$ cat src/rtl/sort_pkg.sv
// Shared definitions for the RAM sort engines: default widths and FSM state encoding.
package sort_pkg;

    localparam int unsigned DefAddrWdth = 4;
    localparam int unsigned DefDataWdth = 32;

    typedef enum logic [2:0] {
        StIdle = 3'd0,
        StRdA  = 3'd1,
        StRdB  = 3'd2,
        StCmp  = 3'd3,
        StWrA  = 3'd4,
        StWrB  = 3'd5,
        StDone = 3'd6
    } sort_state_e;

endpackage

$ cat src/rtl/ram_bubble_sorter_if.sv
// Single-port synchronous-read RAM port; the sorter is the master, the RAM the slave.
interface ram_bubble_sorter_if
    import sort_pkg::*;
#(
    parameter int unsigned ADDR_WDTH = DefAddrWdth,
    parameter int unsigned DATA_WDTH = DefDataWdth
);
    logic                 mem_rd_enable;
    logic                 mem_wr_enable;
    logic [ADDR_WDTH-1:0] mem_address;
    logic [DATA_WDTH-1:0] mem_wr_data;
    logic [DATA_WDTH-1:0] mem_rd_data;

    modport master (
        output mem_rd_enable,
        output mem_wr_enable,
        output mem_address,
        output mem_wr_data,
        input  mem_rd_data
    );

    modport slave (
        input  mem_rd_enable,
        input  mem_wr_enable,
        input  mem_address,
        input  mem_wr_data,
        output mem_rd_data
    );
endinterface

$ cat src/rtl/sort_cmp.sv
// Unsigned magnitude compare: gt is high when a is strictly greater than b.
module sort_cmp #(
    parameter int unsigned DATA_WDTH = 32
) (
    input  logic [DATA_WDTH-1:0] a,
    input  logic [DATA_WDTH-1:0] b,
    output logic                 gt
);
    assign gt = (a > b);
endmodule

$ cat src/rtl/ram_bubble_sorter.sv
// In-place ascending bubble sort of a sync-read RAM, with early exit on a swap-free pass.
module ram_bubble_sorter
    import sort_pkg::*;
#(
    parameter int unsigned ADDR_WDTH = DefAddrWdth,
    parameter int unsigned DATA_WDTH = DefDataWdth
) (
    input  logic                clk,
    input  logic                rst_n,
    input  logic                start,
    output logic                busy,
    output logic                done,
    ram_bubble_sorter_if.master mem
);
    localparam logic [ADDR_WDTH-1:0] OneIdx = {{(ADDR_WDTH-1){1'b0}}, 1'b1};

    sort_state_e          state_q, state_d;
    logic [ADDR_WDTH-1:0] idx_q, idx_d;
    logic [ADDR_WDTH-1:0] limit_q, limit_d;
    logic [DATA_WDTH-1:0] a_q, a_d;
    logic [DATA_WDTH-1:0] b_q, b_d;
    logic                 swapped_q, swapped_d;
    logic                 advance;
    logic                 a_gt_b;

    // a_q holds word[idx]; the read data in CMP is word[idx+1].
    sort_cmp #(
        .DATA_WDTH(DATA_WDTH)
    ) u_cmp (
        .a  (a_q),
        .b  (mem.mem_rd_data),
        .gt (a_gt_b)
    );

    // State and datapath registers, cleared asynchronously.
    always_ff @(posedge clk or negedge rst_n) begin
        if (!rst_n) begin
            state_q   <= StIdle;
            idx_q     <= '0;
            limit_q   <= '0;
            a_q       <= '0;
            b_q       <= '0;
            swapped_q <= 1'b0;
        end else begin
            state_q   <= state_d;
            idx_q     <= idx_d;
            limit_q   <= limit_d;
            a_q       <= a_d;
            b_q       <= b_d;
            swapped_q <= swapped_d;
        end
    end

    // Next-state logic and Moore decode of the RAM strobes and status outputs.
    always_comb begin
        state_d           = state_q;
        idx_d             = idx_q;
        limit_d           = limit_q;
        a_d               = a_q;
        b_d               = b_q;
        swapped_d         = swapped_q;
        advance           = 1'b0;
        busy              = 1'b0;
        done              = 1'b0;
        mem.mem_rd_enable = 1'b0;
        mem.mem_wr_enable = 1'b0;
        mem.mem_address   = '0;
        mem.mem_wr_data   = '0;

        unique case (state_q)
            StIdle: begin
                if (start) begin
                    idx_d     = '0;
                    limit_d   = '1;
                    swapped_d = 1'b0;
                    state_d   = StRdA;
                end
            end
            StRdA: begin
                busy              = 1'b1;
                mem.mem_rd_enable = 1'b1;
                mem.mem_address   = idx_q;
                state_d           = StRdB;
            end
            StRdB: begin
                busy              = 1'b1;
                mem.mem_rd_enable = 1'b1;
                mem.mem_address   = idx_q + OneIdx;
                a_d               = mem.mem_rd_data;
                state_d           = StCmp;
            end
            StCmp: begin
                busy = 1'b1;
                b_d  = mem.mem_rd_data;
                if (a_gt_b) begin
                    state_d = StWrA;
                end else begin
                    advance = 1'b1;
                end
            end
            StWrA: begin
                busy              = 1'b1;
                mem.mem_wr_enable = 1'b1;
                mem.mem_address   = idx_q;
                mem.mem_wr_data   = b_q;
                swapped_d         = 1'b1;
                state_d           = StWrB;
            end
            StWrB: begin
                busy              = 1'b1;
                mem.mem_wr_enable = 1'b1;
                mem.mem_address   = idx_q + OneIdx;
                mem.mem_wr_data   = a_q;
                advance           = 1'b1;
            end
            StDone: begin
                done    = 1'b1;
                state_d = StIdle;
            end
            default: begin
                state_d = StIdle;
            end
        endcase

        // Step to the next pair, or close the pass; swapped_q already includes a WR_A swap.
        if (advance) begin
            if (idx_q != limit_q - OneIdx) begin
                idx_d   = idx_q + OneIdx;
                state_d = StRdA;
            end else if (!swapped_q || (limit_q == OneIdx)) begin
                state_d = StDone;
            end else begin
                limit_d   = limit_q - OneIdx;
                idx_d     = '0;
                swapped_d = 1'b0;
                state_d   = StRdA;
            end
        end
    end
endmodule

$ cat src/flat_wrapper.sv
// flat-port wrapper written by rule: the top's interface ports become plain ports
module ram_bubble_sorter_flat import sort_pkg::*;
#(
    parameter int unsigned ADDR_WDTH = DefAddrWdth,
    parameter int unsigned DATA_WDTH = DefDataWdth
)
  (clk, rst_n, start, busy, done, mem_mem_rd_enable, mem_mem_wr_enable, mem_mem_address, mem_mem_wr_data, mem_mem_rd_data);
  ram_bubble_sorter_if #(.ADDR_WDTH(ADDR_WDTH), .DATA_WDTH(DATA_WDTH)) mem_i ();
  input  logic clk;
  input  logic rst_n;
  input  logic start;
  output logic busy;
  output logic done;
  output wire logic [$bits(mem_i.mem_rd_enable)-1:0] mem_mem_rd_enable;
  output wire logic [$bits(mem_i.mem_wr_enable)-1:0] mem_mem_wr_enable;
  output wire logic [$bits(mem_i.mem_address)-1:0] mem_mem_address;
  output wire logic [$bits(mem_i.mem_wr_data)-1:0] mem_mem_wr_data;
  input wire logic [$bits(mem_i.mem_rd_data)-1:0] mem_mem_rd_data;
  assign mem_mem_rd_enable = mem_i.mem_rd_enable;
  assign mem_mem_wr_enable = mem_i.mem_wr_enable;
  assign mem_mem_address = mem_i.mem_address;
  assign mem_mem_wr_data = mem_i.mem_wr_data;
  assign mem_i.mem_rd_data = mem_mem_rd_data;
  ram_bubble_sorter #(.ADDR_WDTH(ADDR_WDTH), .DATA_WDTH(DATA_WDTH)) u_core (.clk(clk), .rst_n(rst_n), .start(start), .busy(busy), .done(done), .mem(mem_i));
endmodule
$ cat config.mk
export PLATFORM = ihp-sg13g2
export DESIGN_NAME = ram_bubble_sorter_flat
export DESIGN_NICKNAME = d
export VERILOG_FILES = /design/src/rtl/sort_pkg.sv /design/src/rtl/ram_bubble_sorter_if.sv /design/src/rtl/sort_cmp.sv /design/src/rtl/ram_bubble_sorter.sv /design/src/flat_wrapper.sv
export SDC_FILE = /design/constraint.sdc
export NUM_CORES = 1
export LEC_CHECK = 0
export BUFFER_PORTS_ARGS = -buffer_cell sg13g2_buf_2
export CAP_MARGIN = 20
export CORE_MARGIN = 30
export CORE_UTILIZATION = 60
export DETAILED_ROUTE_END_ITERATION = 7
export PLACE_DENSITY = 0.81
export SYNTH_ARGS = -nofsm -noshare
export SYNTH_HDL_FRONTEND = slang
export SYNTH_SLANG_ARGS = --single-unit
export TNS_END_PERCENT = 1
$ cat constraint.sdc
create_clock -name clk -period 3.5 [get_ports clk]
set_input_delay 0.525 -clock clk [delete_from_list [all_inputs] [get_ports clk]]
set_output_delay 0.525 -clock clk [all_outputs]
set_load 0.05 [all_outputs]
# == Yosys cells after proc, flatten, opt, wreduce, memory -nomap -nowiden ==
# Cells that the tools add are included.
# totals
ff_bits,76
in_bits,35
out_inout_bits,40
# classes
n_addsub,2
magnitude_cmp,1
n_eq_ne,11
n_mux,29
n_reduce_logical,9
# op_table
op,count
32-bit case mux with 2 select lines,1
4-bit 2-to-1 mux,10
32-bit greater-than comparator,1
3-bit case mux with 6 select lines,1
3-bit 2-to-1 mux,5
"3-bit equality test, second input constant",3
1-bit 2-to-1 mux,9
4-bit case mux with 2 select lines,1
2-bit OR reduction,4
"3-bit by 2-bit equality test with 1-bit output, second input constant",2
5-bit OR reduction,1
"4-bit by 1-bit adder with 4-bit output, second input constant",1
"4-bit by 1-bit equality test with 1-bit output, second input constant",1
4-bit != test,1
1-bit case mux with 2 select lines,2
"4-bit by 1-bit subtractor with 4-bit output, second input constant",1
"3-bit by 1-bit equality test with 1-bit output, second input constant",1
3-bit logical NOT,1
"3-bit by 1-bit != test with 1-bit output, second input constant",1
"3-bit by 2-bit != test with 1-bit output, second input constant",1
3-bit AND reduction,1
"2-bit by 1-bit != test with 1-bit output, second input constant",1
1-bit logical NOT,1
1-bit logical OR,1

# == Logic depth before layout (Yosys ltp) ==
# Gate-level depths: netlist (run 1).
# logic_depth
ltp_word,5
mapped_depth,12
ltp_nobuf,9

# == Modules after synthesis ==
# Synthesis (run 1) repeated with hierarchy kept, for this count alone.
# unflattened
hier_cells,489
area_unflattened_um2,8115.7
# by_module_without_submodules
module,instances,cells_per_inst,area_each_um2,seq_area_each_um2
ram_bubble_sorter,1,361,6869.2,3723.1
sort_cmp,1,128,1246.5,0.0

# == Worst setup path after synthesis (run 1) ==
# OpenSTA, ideal clock, no wires.
# synth_timing
kind,input -> register
start,input port mem_mem_rd_data[15]
end,register u_core.idx_q[3]
setup_ns,0.122
arrival_ns,1.652
required_ns,3.378
slack_ns,1.725
stages,11
path_buffers,2
path_cell_list,buf_8 > nand2b_2 > and2_1 > a221oi_1 > nand4_1 > a221oi_1 > nand4_1 > a21oi_1 > or2_2 > buf_8 > o21ai_1
# synth_between
elab_chain_len,4
# synth_rtl
element,line,rtl
from (decl),flat_wrapper.sv:18,input wire logic [$bits(mem_i.mem_rd_data)-1:0] mem_mem_rd_data;
32-bit greater-than comparator,sort_cmp.sv:9,assign gt = (a > b);
1-bit 2-to-1 mux,ram_bubble_sorter.sv:95,if (a_gt_b) begin
1-bit case mux with 2 select lines,ram_bubble_sorter.sv:70,unique case (state_q)
4-bit 2-to-1 mux,ram_bubble_sorter.sv:126,if (advance) begin
via u_core.idx_d[3],ram_bubble_sorter.sv:18,"logic [ADDR_WDTH-1:0] idx_q, idx_d;"
to (signal assigned),ram_bubble_sorter.sv:46,idx_q <= idx_d;
to (decl),ram_bubble_sorter.sv:18,
# The timed path passes the listed nets, and every way through them passes these cells.
# A chain may end at the register's enable or synchronous reset.

# == Worst setup path in the final report (run 1) ==
# layout_timing
start,register u_core.state_q[0]
end,output port mem_mem_wr_data[23]
# layout_between
elab_chain_len,2
# layout_rtl
element,line,rtl
from (decl),ram_bubble_sorter.sv:17,"sort_state_e state_q, state_d;"
from (signal assigned),ram_bubble_sorter.sv:38,state_q <= StIdle;
from (signal assigned),ram_bubble_sorter.sv:45,state_q <= state_d;
3-bit equality test,ram_bubble_sorter.sv:70,
32-bit case mux with 2 select lines *,ram_bubble_sorter.sv:70,
to (decl),flat_wrapper.sv:17,output wire logic [$bits(mem_i.mem_wr_data)-1:0] mem_mem_wr_data;
# Mark *: on every way between the ends. The rest lies on a longest branch, timed or not.

==> impl_metrics.ini, run 1 <==
[sta]
fmax_ghz = 0.463
hold_viol = 0
slew_headroom_pct = 85.4
rsz0062_at_grt = false
worst_pin_slew_ns = 0.366
finClkSkew_ns = 0.00545
tns_ns = 0
setup_viol = 0
drv_slew = 0
post-route-period-util_pct = 61.7
post-route-min-period_ns = 2.16
drv_fanout = 1

[floorplanning]
coreArea_sq_um = 14100
io_pins = 75
fp.dieW_um = 180
core.rowCount = 31
dieHeight_um = 180
start_util_pct = 61.9
die-area_sq_um = 32500
tap_cells = 0

[drt]
drc = 0
drt-wirelength-per-cell_um = 26.5
final_antenna_net_count = 0
dr.first_iter.drc_count = 267
wl_um = 17400
via_per_inst = 6.35
firstDrtPassIters = 4
num_vias = 4163

[grt]
grt_pass1_wl_um = 27200
gr-usage-all-layers_pct = 7.02
grt.overflow.total = 0
antenna_found_initial = 0
grt_max_degree = 17
grt_pass1_vias = 4260

[place]
gp_congestion = 0.516
place.port_buffers = 74
place_inst = 635
hpwl_um = 13800

[worst_setup_path]
critPathSlowestCell = dfrbpq_1
crit_start = u_core.state_q[0]
crit_chain = buf_1 -> buf_1 -> buf_1 -> buf_1 -> nand2_1 -> a21oi_1 -> buf_2
required_ns = 2.97
path_common_cell = buf_1
arrival_ns = 1.63
slowest_delay_ns = 0.24
path_buf_inv = 5
path_delay_family = buffers and inverters
r2r_start = u_core.a_q[15]
critPathMaxFanout = 8
critPathKind = flip-flop to primary output
crit_path_end_kind = primary output
start_kind = flip-flop

[synth]
yosysSeqAreaShare_pct = 42.8
synth_top_area_share_pct = 42.8
synthesis.instances = 554
netlist_area_sq_um = 8700
syn_avg_cell_area_sq_um = 15.7
yosys.cell_types.count = 41
synth_warnings = 1
ys_seq_elements = 76
synth_nets = 589
synth_largest_area_cell = dfrbpq_1
synthTopCellsByArea = dfrbpq_1 (43%), mux2_1 (9.0%), nand2b_1 (6.4%)

[clocking]
clock-sinks = 76
clk_latency_ns = 0.33
postCtsSetupBuffers = 0
cts_resized = 0
path_clk_slew_ns = 0.03
cts_tree = built
cts_buffer_depth = 2
cts_root_buf = buf_4
cts_buffers = 17
htree_levels = 4
hold_buffers = 0

[worst_hold_path]
min_path_type = flip-flop to flip-flop
worstHoldStart = u_core.b_q[2]

[power]
ir_drop_mv = 7.32
totalPowerFinal_uw = 4170
power_density_nw_per_um2 = 432
seqPwrFrac_pct = 47.4
power_switching_uw = 1350
swShare_pct = 32.5
clockPowerShare_pct = 13.9
leakage_uw = 0.334
p_int_uw = 2820
pwr-share-comb_pct = 38.6

[outcome]
violations = max-fanout violations
outcome = finished, violations left

[cells_and_area]
nNetsFinal = 689
antenna_cells = 0
final_cells = 656
final_cell_mix = dfrbpq_1 (76), buf_2 (75), nand2_1 (70)
synthToLayoutAreaGrowth_pct = 10.9
final_core_util_pct = 68.6
final_common_cell = dfrbpq_1
drive_gt1_share_pct = 17.1

[run]
max_cap_violations = 0
## per-stage QoR
step / instance area (sq um) / worst slack [ns] / hold slack [ns]
2_1_floorplan: 8700 / 1.73 / 0.263
3_3_place_gp: 9240 / 1.40 / 0.273
3_5_place_dp: 9240 / 1.36 / 0.278
4_1_cts: 9650 / 1.34 / 0.288
5_1_grt: 9650 / 1.17 / 0.309
6_report: 9650 / 1.34 / 0.287
## worst paths after layout
check,end,slack (ns),cells past startpoint
worst max-delay path,mem_mem_wr_data[23],1.34,7
worst min-delay path,u_core.b_q[2],0.29,2
worst max register to register,u_core.limit_q[2],1.76,10
worst min register to register,u_core.b_q[2],0.29,2
max in group asynchronous,u_core.b_q[21],2.19,5
min in group asynchronous,u_core.idx_q[1],0.41,1
## power by group through the flow
stage / combinational, uW / sequential [uW] / clock (uW)
3_5_place_dp: 1610 / 1990 / 0
4_1_cts: 1620 / 1980 / 587
6_report: 1610 / 1980 / 582
3_3_place_gp: 1560 / 1970 / 0
2_1_floorplan: 1380 / 1900 / 0
5_1_grt: 1760 / 2020 / 620
## synth_stat cells
cell      number
nor2b_2        2
and2_1         5
a21oi_2        1
inv_1         18
or2_2          1
nand2b_2       3
nor3_2         3
buf_2          1
buf_16         3
or2_1          3
and2_2         2
a21o_1         3
xor2_1        13
mux2_1        43
dfrbpq_1      76
nor2_2         1
or4_1          1
and3_1         2
nor2_1        20
nor4_2         2
buf_1         30
and4_1         3
nor3_1        10
or3_1          1
inv_4          1
xnor2_1       11
o21ai_1       57
nand3_1        5
a221oi_1       8
nor4_1         2
inv_8          2
nand2b_1      61
nand3b_1       1
nand4_1       10
buf_4          1
a22oi_1        2
or3_2          2
buf_8          4
nand2_1       70
a21oi_1       53
nor2b_1       17
## kinds of logic after synthesis
| family | synth area share, % |
|---|---|
| buffers and inverters | 7.09 |
| and+or+nand+nor | 23.5 |
| DFF | 42.8 |
| muxes | 8.97 |
| AOI/OAI and AO/OA | 13.7 |
| xor gates and xnor gates | 4.00 |
## final cells by class
| cell class | count | area, sq um |
|---|---|---|
| Clock inverter | 4 | 21.8 |
| Fill cell | 679 | 4410 |
| Inverter | 21 | 145 |
| Sequential cell | 76 | 3720 |
| Timing Repair Buffer | 120 | 1010 |
| Multi-Input combinational cell | 418 | 4360 |
| Clock buffer | 17 | 392 |
## routing by layer
layer | GRT usage, % | up-vias | part of all wire [%] | wire length [um]
Metal5 | 0 | - | 0.040 | 7
Metal2 | 17.8 | 1897 | 53 | 9220
Metal4 | 0.0534 | 2 | 3.4 | 591
Metal3 | 11.0 | 122 | 43 | 7540
Metal1 | - | 2142 | - | -
## sequential cells by signal (all words and copies together) (netlist names)
signal and flops:
u_core.a_q 32, u_core.limit_q 4, u_core.idx_q 4, u_core.state_q 3
u_core.b_q 32, u_core.swapped_q 1
## worst register-to-register path, stage delays in order (launching register included)
cell and delay, ns:
dfrbpq_1 0.22, nand2b_2 0.12, and2_1 0.09, a221oi_1 0.15, nand4_1 0.19, a221oi_1 0.24, and4_1 0.21, o21ai_1 0.09
buf_1 0.15, nor3_1 0.12, a21oi_1 0.05
Note: power is estimated with default switching activity, not from simulation.
==> inputs of run 2 (changes only) <==
--- a/config.mk
+++ b/config.mk
@@ -5,12 +5,13 @@
 export SDC_FILE = /design/constraint.sdc
 export NUM_CORES = 1
 export LEC_CHECK = 0
+export ABC_AREA = 1
 export BUFFER_PORTS_ARGS = -buffer_cell sg13g2_buf_2
 export CAP_MARGIN = 20
 export CORE_MARGIN = 30
-export CORE_UTILIZATION = 60
+export CORE_UTILIZATION = 52
 export DETAILED_ROUTE_END_ITERATION = 7
-export PLACE_DENSITY = 0.81
+export PLACE_DENSITY = 0.75
 export SYNTH_ARGS = -nofsm -noshare
 export SYNTH_HDL_FRONTEND = slang
 export SYNTH_SLANG_ARGS = --single-unit
==> constraint.sdc (replaced) <==
create_clock -name clk -period 1.9 [get_ports clk]
set_input_delay 0.285 -clock clk [delete_from_list [all_inputs] [get_ports clk]]
set_output_delay 0.285 -clock clk [all_outputs]
set_load 0.05 [all_outputs]
==> impl_metrics.ini, run 2 <==
[synth]
synth_nets = 639
synth_top_area_share_pct = 46.8
ys_seq_elements = 76
ys.flop_type = dfrbpq_1
yosys-top-cells-count = nand2_1 (139), nor2_1 (81), o21ai_1 (80)
synthTopCellsByArea = dfrbpq_1 (47%), nand2_1 (13%), o21ai_1 (9.1%)
synth_warnings = 1
synth_largest_area_cell = dfrbpq_1
yosysSeqAreaShare_pct = 46.8
yosys.cell_types.count = 26
syn_avg_cell_area_sq_um = 13.2
synthesis.instances = 604
synth_most_common_cell = nand2_1
netlist_area_sq_um = 7950

[drt]
drc = 0
dr.first_iter.drc_count = 204
via_per_inst = 5.68
num_vias = 4098
final_antenna_net_count = 0
drt-wirelength-per-cell_um = 22.4
firstDrtPassIters = 4
wl_um = 16200

[clocking]
clock-sinks = 76
cts_tree = built
cts_buffers = 17
path_clk_slew_ns = 0.03
hold_buffers = 0
cts_root_buf = buf_4
postCtsSetupBuffers = 0
cts_buffer_depth = 2
htree_levels = 4
clk_latency_ns = 0.33

[place]
place_inst = 700
place_area_sq_um = 8770
hpwl_um = 13200
place.port_buffers = 74
gp_congestion = 0.521

[worst_setup_path]
arrival_ns = 1.46
start_kind = flip-flop
critPathKind = flip-flop to primary output
crit_chain = inv_1 -> nor2_1 -> nand2_2 -> buf_2 -> buf_1 -> o21ai_1 -> buf_2
path_buf_inv = 4
critPathMaxFanout = 8
path_delay_family = buffers and inverters
required_ns = 1.62
slowest_delay_ns = 0.21
critPathSlowestCell = dfrbpq_1
crit_path_end_kind = primary output
path_common_cell = buf_2

[sta]
hold_viol = 0
setup_viol = 0
drv_fanout = 1
tns_ns = 0
whs_ns = 0.146
post-route-period-util_pct = 91.8
fmax_ghz = 0.573
post-route-min-period_ns = 1.74
worst_pin_slew_ns = 0.339
slew_headroom_pct = 86.5
rsz0062_at_grt = false
finClkSkew_ns = 0.00438
drv_slew = 0

[cells_and_area]
final_core_util_pct = 61.6
final_cell_mix = nand2_1 (138), nor2_1 (80), o21ai_1 (80)
stdcell_area_sq_um = 9190
multiInputGateArea_sq_um = 3550
final_common_cell = nand2_1
n_fill_cell = 819
antenna_cells = 0
drive_gt1_share_pct = 16.6
final_cells = 721
nNetsFinal = 754
reg_top3 = u_core.a_q (32), u_core.b_q (32)
synthToLayoutAreaGrowth_pct = 15.6
regArea_sq_um = 3720

[run]
max_cap_violations = 0

[floorplanning]
dieHeight_um = 184
fp.dieW_um = 184
io_pins = 75
start_util_pct = 53.3
core.rowCount = 32
die-area_sq_um = 33700
tap_cells = 0
coreArea_sq_um = 14900

[grt]
gr-usage-all-layers_pct = 6.63
grt_pass1_wl_um = 25900
grt_max_degree = 17
antenna_found_initial = 0
grt.overflow.total = 0
grt_pass1_vias = 4204

[outcome]
outcome = finished, violations left
violations = max-fanout violations

[power]
ir_drop_mv = 17.2
power_density_nw_per_um2 = 747
leakage_uw = 0.404

[worst_hold_path]
min_path_type = input port to flip-flop
## run 2: cell count changes after synthesis, moves of 8 or more
cell      delta
a221oi_1     -8
inv_1       +56
inv_2        +9
mux2_1      -43
nand2_1     +69
nand2b_1    -58
nand3_1     +12
nand4_1      -8
nor2_1      +61
nor2b_1     -12
o21ai_1     +23
## run 2: layout make-up
type	count	share of cell area, %
multi-input cells	418	38.6
clock inverters	4	0.237
flip-flops and latches	76	40.5
inverters	84	5.21
clock buffers	17	4.26
repair buffers	122	11.2
## run 2: worst reg2reg max path, stage by stage (launching register included)
cell	delay (ns)
dfrbpq_1	0.22
inv_4	0.04
nor2_1	0.04
nor2_1	0.08
nand2b_2	0.08
nor2_2	0.07
nand3_1	0.13
nor3_2	0.13
nand3b_1	0.10
nand2_1	0.06
nand2_2	0.06
nand2_2	0.09
buf_1	0.15
nand3_1	0.09
nand2_1	0.05
## run 2: what timing repair did
item,in CTS,in global routing
gates resized for setup,1,4
pin swaps,0,0
setup endpoints to repair,10,16
## run 2: logic make-up after synthesis
logic type | count (synthesis) | share of synthesized area, %
xor gates and xnor gates | 15 | 2.74
buffers and inverters | 110 | 8.62
DFF | 76 | 46.8
AOI/OAI and AO/OA | 135 | 15.6
and+or+nand+nor | 268 | 26.3
## run 2: per-stage QoR
stage          power, uW  worst slack [ns]
2_1_floorplan       5110             0.585
3_3_place_gp        5730             0.232
3_5_place_dp        5820             0.224
4_1_cts             6910            0.0346
5_1_grt             7310           0.00406
6_report            6870             0.156
## run 2: path summary, 6_finish.rpt
path	start	to	slack [ns]	depth (start not counted)
worst max-delay path	u_core.state_q[0]	mem_mem_wr_data[31]	0.16	7
min in group asynchronous	rst_n	u_core.b_q[23]	0.17	1
worst min register to register	u_core.a_q[21]	u_core.a_q[21]	0.30	2
max in group asynchronous	rst_n	u_core.b_q[4]	1.19	3
worst min-delay path	mem_mem_rd_data[28]	u_core.b_q[28]	0.15	3
worst max register to register	u_core.a_q[31]	u_core.idx_q[3]	0.39	14
## run 2: power by group
group | total (uW) | internal, uW | switching (uW)
clock network | 1060 | 640 | 417
logic | 2390 | 767 | 1620
registers | 3430 | 3120 | 311
total | 6870 | 4520 | 2350
## run 2: layer usage
layer   wire length, um  global-route usage (%)  part of all wire [%]
Metal5                7                       0                 0.043
Metal4              452                  0.0132                   2.8
Metal3             7560                    10.9                    47
Metal2             8160                    16.1                    50
==> inputs of run 3 (changes only) <==
--- a/config.mk
+++ b/config.mk
@@ -8,6 +8,7 @@
 export ABC_AREA = 1
 export BUFFER_PORTS_ARGS = -buffer_cell sg13g2_buf_2
 export CAP_MARGIN = 20
+export CORE_ASPECT_RATIO = 0.75
 export CORE_MARGIN = 30
 export CORE_UTILIZATION = 52
 export DETAILED_ROUTE_END_ITERATION = 7
==> impl_metrics.ini, run 3 (synthesis gave the netlist of run 2 again) <==
[sta]
drv_fanout = 1
slew_headroom_pct = 84.4
drv_slew = 0
worst_pin_slew_ns = 0.392
rsz0062_at_grt = false
fin_ws_ns = 0.163
tns_ns = 0
fmax_ghz = 0.576
finClkSkew_ns = 0.0116
hold_viol = 0
post-route-min-period_ns = 1.74
setup_viol = 0
post-route-period-util_pct = 91.4

[power]
clockPowerShare_pct = 23.5
p_int_uw = 5160
power_switching_uw = 2480
ir_drop_mv = 10.3
swShare_pct = 32.4
power_density_nw_per_um2 = 795
seqPwrFrac_pct = 45.0
pwr-share-comb_pct = 31.5
leakage_uw = 0.400

[worst_setup_path]
arrival_ns = 1.45
start_kind = flip-flop
critPathMaxFanout = 8
required_ns = 1.62
crit_start = u_core.state_q[1]
crit_path_end_kind = primary output
critPathKind = flip-flop to primary output
r2r_start = u_core.a_q[31]

[grt]
gr-usage-all-layers_pct = 6.64
top_usage_layer = Metal2
grt_pass1_wl_um = 26500
grt_max_degree = 17
gr-usage-metal2_pct = 15.3
grt_pass1_vias = 4257
antenna_found_initial = 0
gr-usage-metal3_pct = 11.6
use_metal4_pct = 0.0257
grt.overflow.total = 0

[floorplanning]
fp.dieW_um = 203
coreArea_sq_um = 15000
start_util_pct = 52.9
die-area_sq_um = 33900
io_pins = 75
core.rowCount = 28
tap_cells = 0
dieHeight_um = 167

[clocking]
clock-sinks = 76
cts_buffers = 17
path_clk_slew_ns = 0.03
clk_latency_ns = 0.30
cts_buffer_depth = 2
hold_buffers = 0
cts_root_buf = buf_8
cts_tree = built
htree_levels = 4

[cells_and_area]
synthToLayoutAreaGrowth_pct = 20.7
reg_top3 = u_core.a_q (32), u_core.b_q (32)
final_cell_mix = nand2_1 (138), nor2_1 (80), o21ai_1 (80)
final_core_util_pct = 63.8
final_common_cell = nand2_1
nNetsFinal = 760
antenna_cells = 0
drive_gt1_share_pct = 16.5

[place]
gp_congestion = 0.520
place_ws_ns = 0.185
place.port_buffers = 74
hpwl_um = 13400

[drt]
dr.first_iter.drc_count = 178
wl_um = 16700
num_vias = 4234
drt-wirelength-per-cell_um = 23.0
drc = 0
final_antenna_net_count = 0
via_per_inst = 5.82
firstDrtPassIters = 4

[worst_hold_path]
worstHoldStart = mem_mem_rd_data[31]
min_path_type = input port to flip-flop

[run]
max_cap_violations = 0

[outcome]
violations = max-fanout violations
outcome = finished, violations left
## run 3: cell type report
type                       count  area [sq um]
multi-input combinational    418          3550
fill                         789          5440
timing repair buffer         128          1070
sequential                    76          3720
inverter                      84           479
clock inverter                 4          21.8
clock buffer                  17           749
## run 3: stage by stage
stage               cells  cell area [sq um]  hold WS [ns]  total power [uW]
floorplan             604               7950         0.268              5110
finish                727               9600         0.177              7630
global route          727               9600         0.151              8060
global placement      702               8780         0.280              5740
CTS                   724               9560         0.167              7660
detailed placement    703               8790         0.289              5830
## run 3: power by group through the flow
stage	Sequential [uW]	Clock [uW]	Combinational, uW
6_report	3430	1800	2410
5_1_grt	3490	1880	2680
4_1_cts	3430	1820	2410
3_5_place_dp	3440	0	2390
3_3_place_gp	3420	0	2310
2_1_floorplan	3350	0	1760
## run 3: metal layers
metal / share of wire, % / routed length (um)
Metal3: 49 / 8160
Metal5: 0.018 / 3
Metal2: 49 / 8130
Metal4: 2.6 / 428
## run 3: path summary, 6_finish.rpt
check | to | slack (ns) | cells after the start
setup / recovery | mem_mem_wr_data[17] | 0.16 | 8
hold / removal | u_core.b_q[31] | 0.18 | 3
setup reg to reg | u_core.limit_q[2] | 0.33 | 14
hold reg to reg | u_core.a_q[21] | 0.30 | 2
max in group asynchronous | u_core.b_q[16] | 1.09 | 4
min in group asynchronous | u_core.b_q[26] | 0.19 | 1
## run 3: repair_timing
action                     CTS  global route
setup buffers                0             3
setup endpoints to repair    0            23
gates resized for setup      0             3
## run 3: worst max-delay path, cell delays in order (launching register included)
cell and delay (ns):
dfrbpq_1 0.21, nor2_1 0.12, inv_1 0.10, nor2_2 0.09
buf_2 0.11, buf_1 0.18, nand2_1 0.10, o21ai_1 0.07
buf_2 0.18
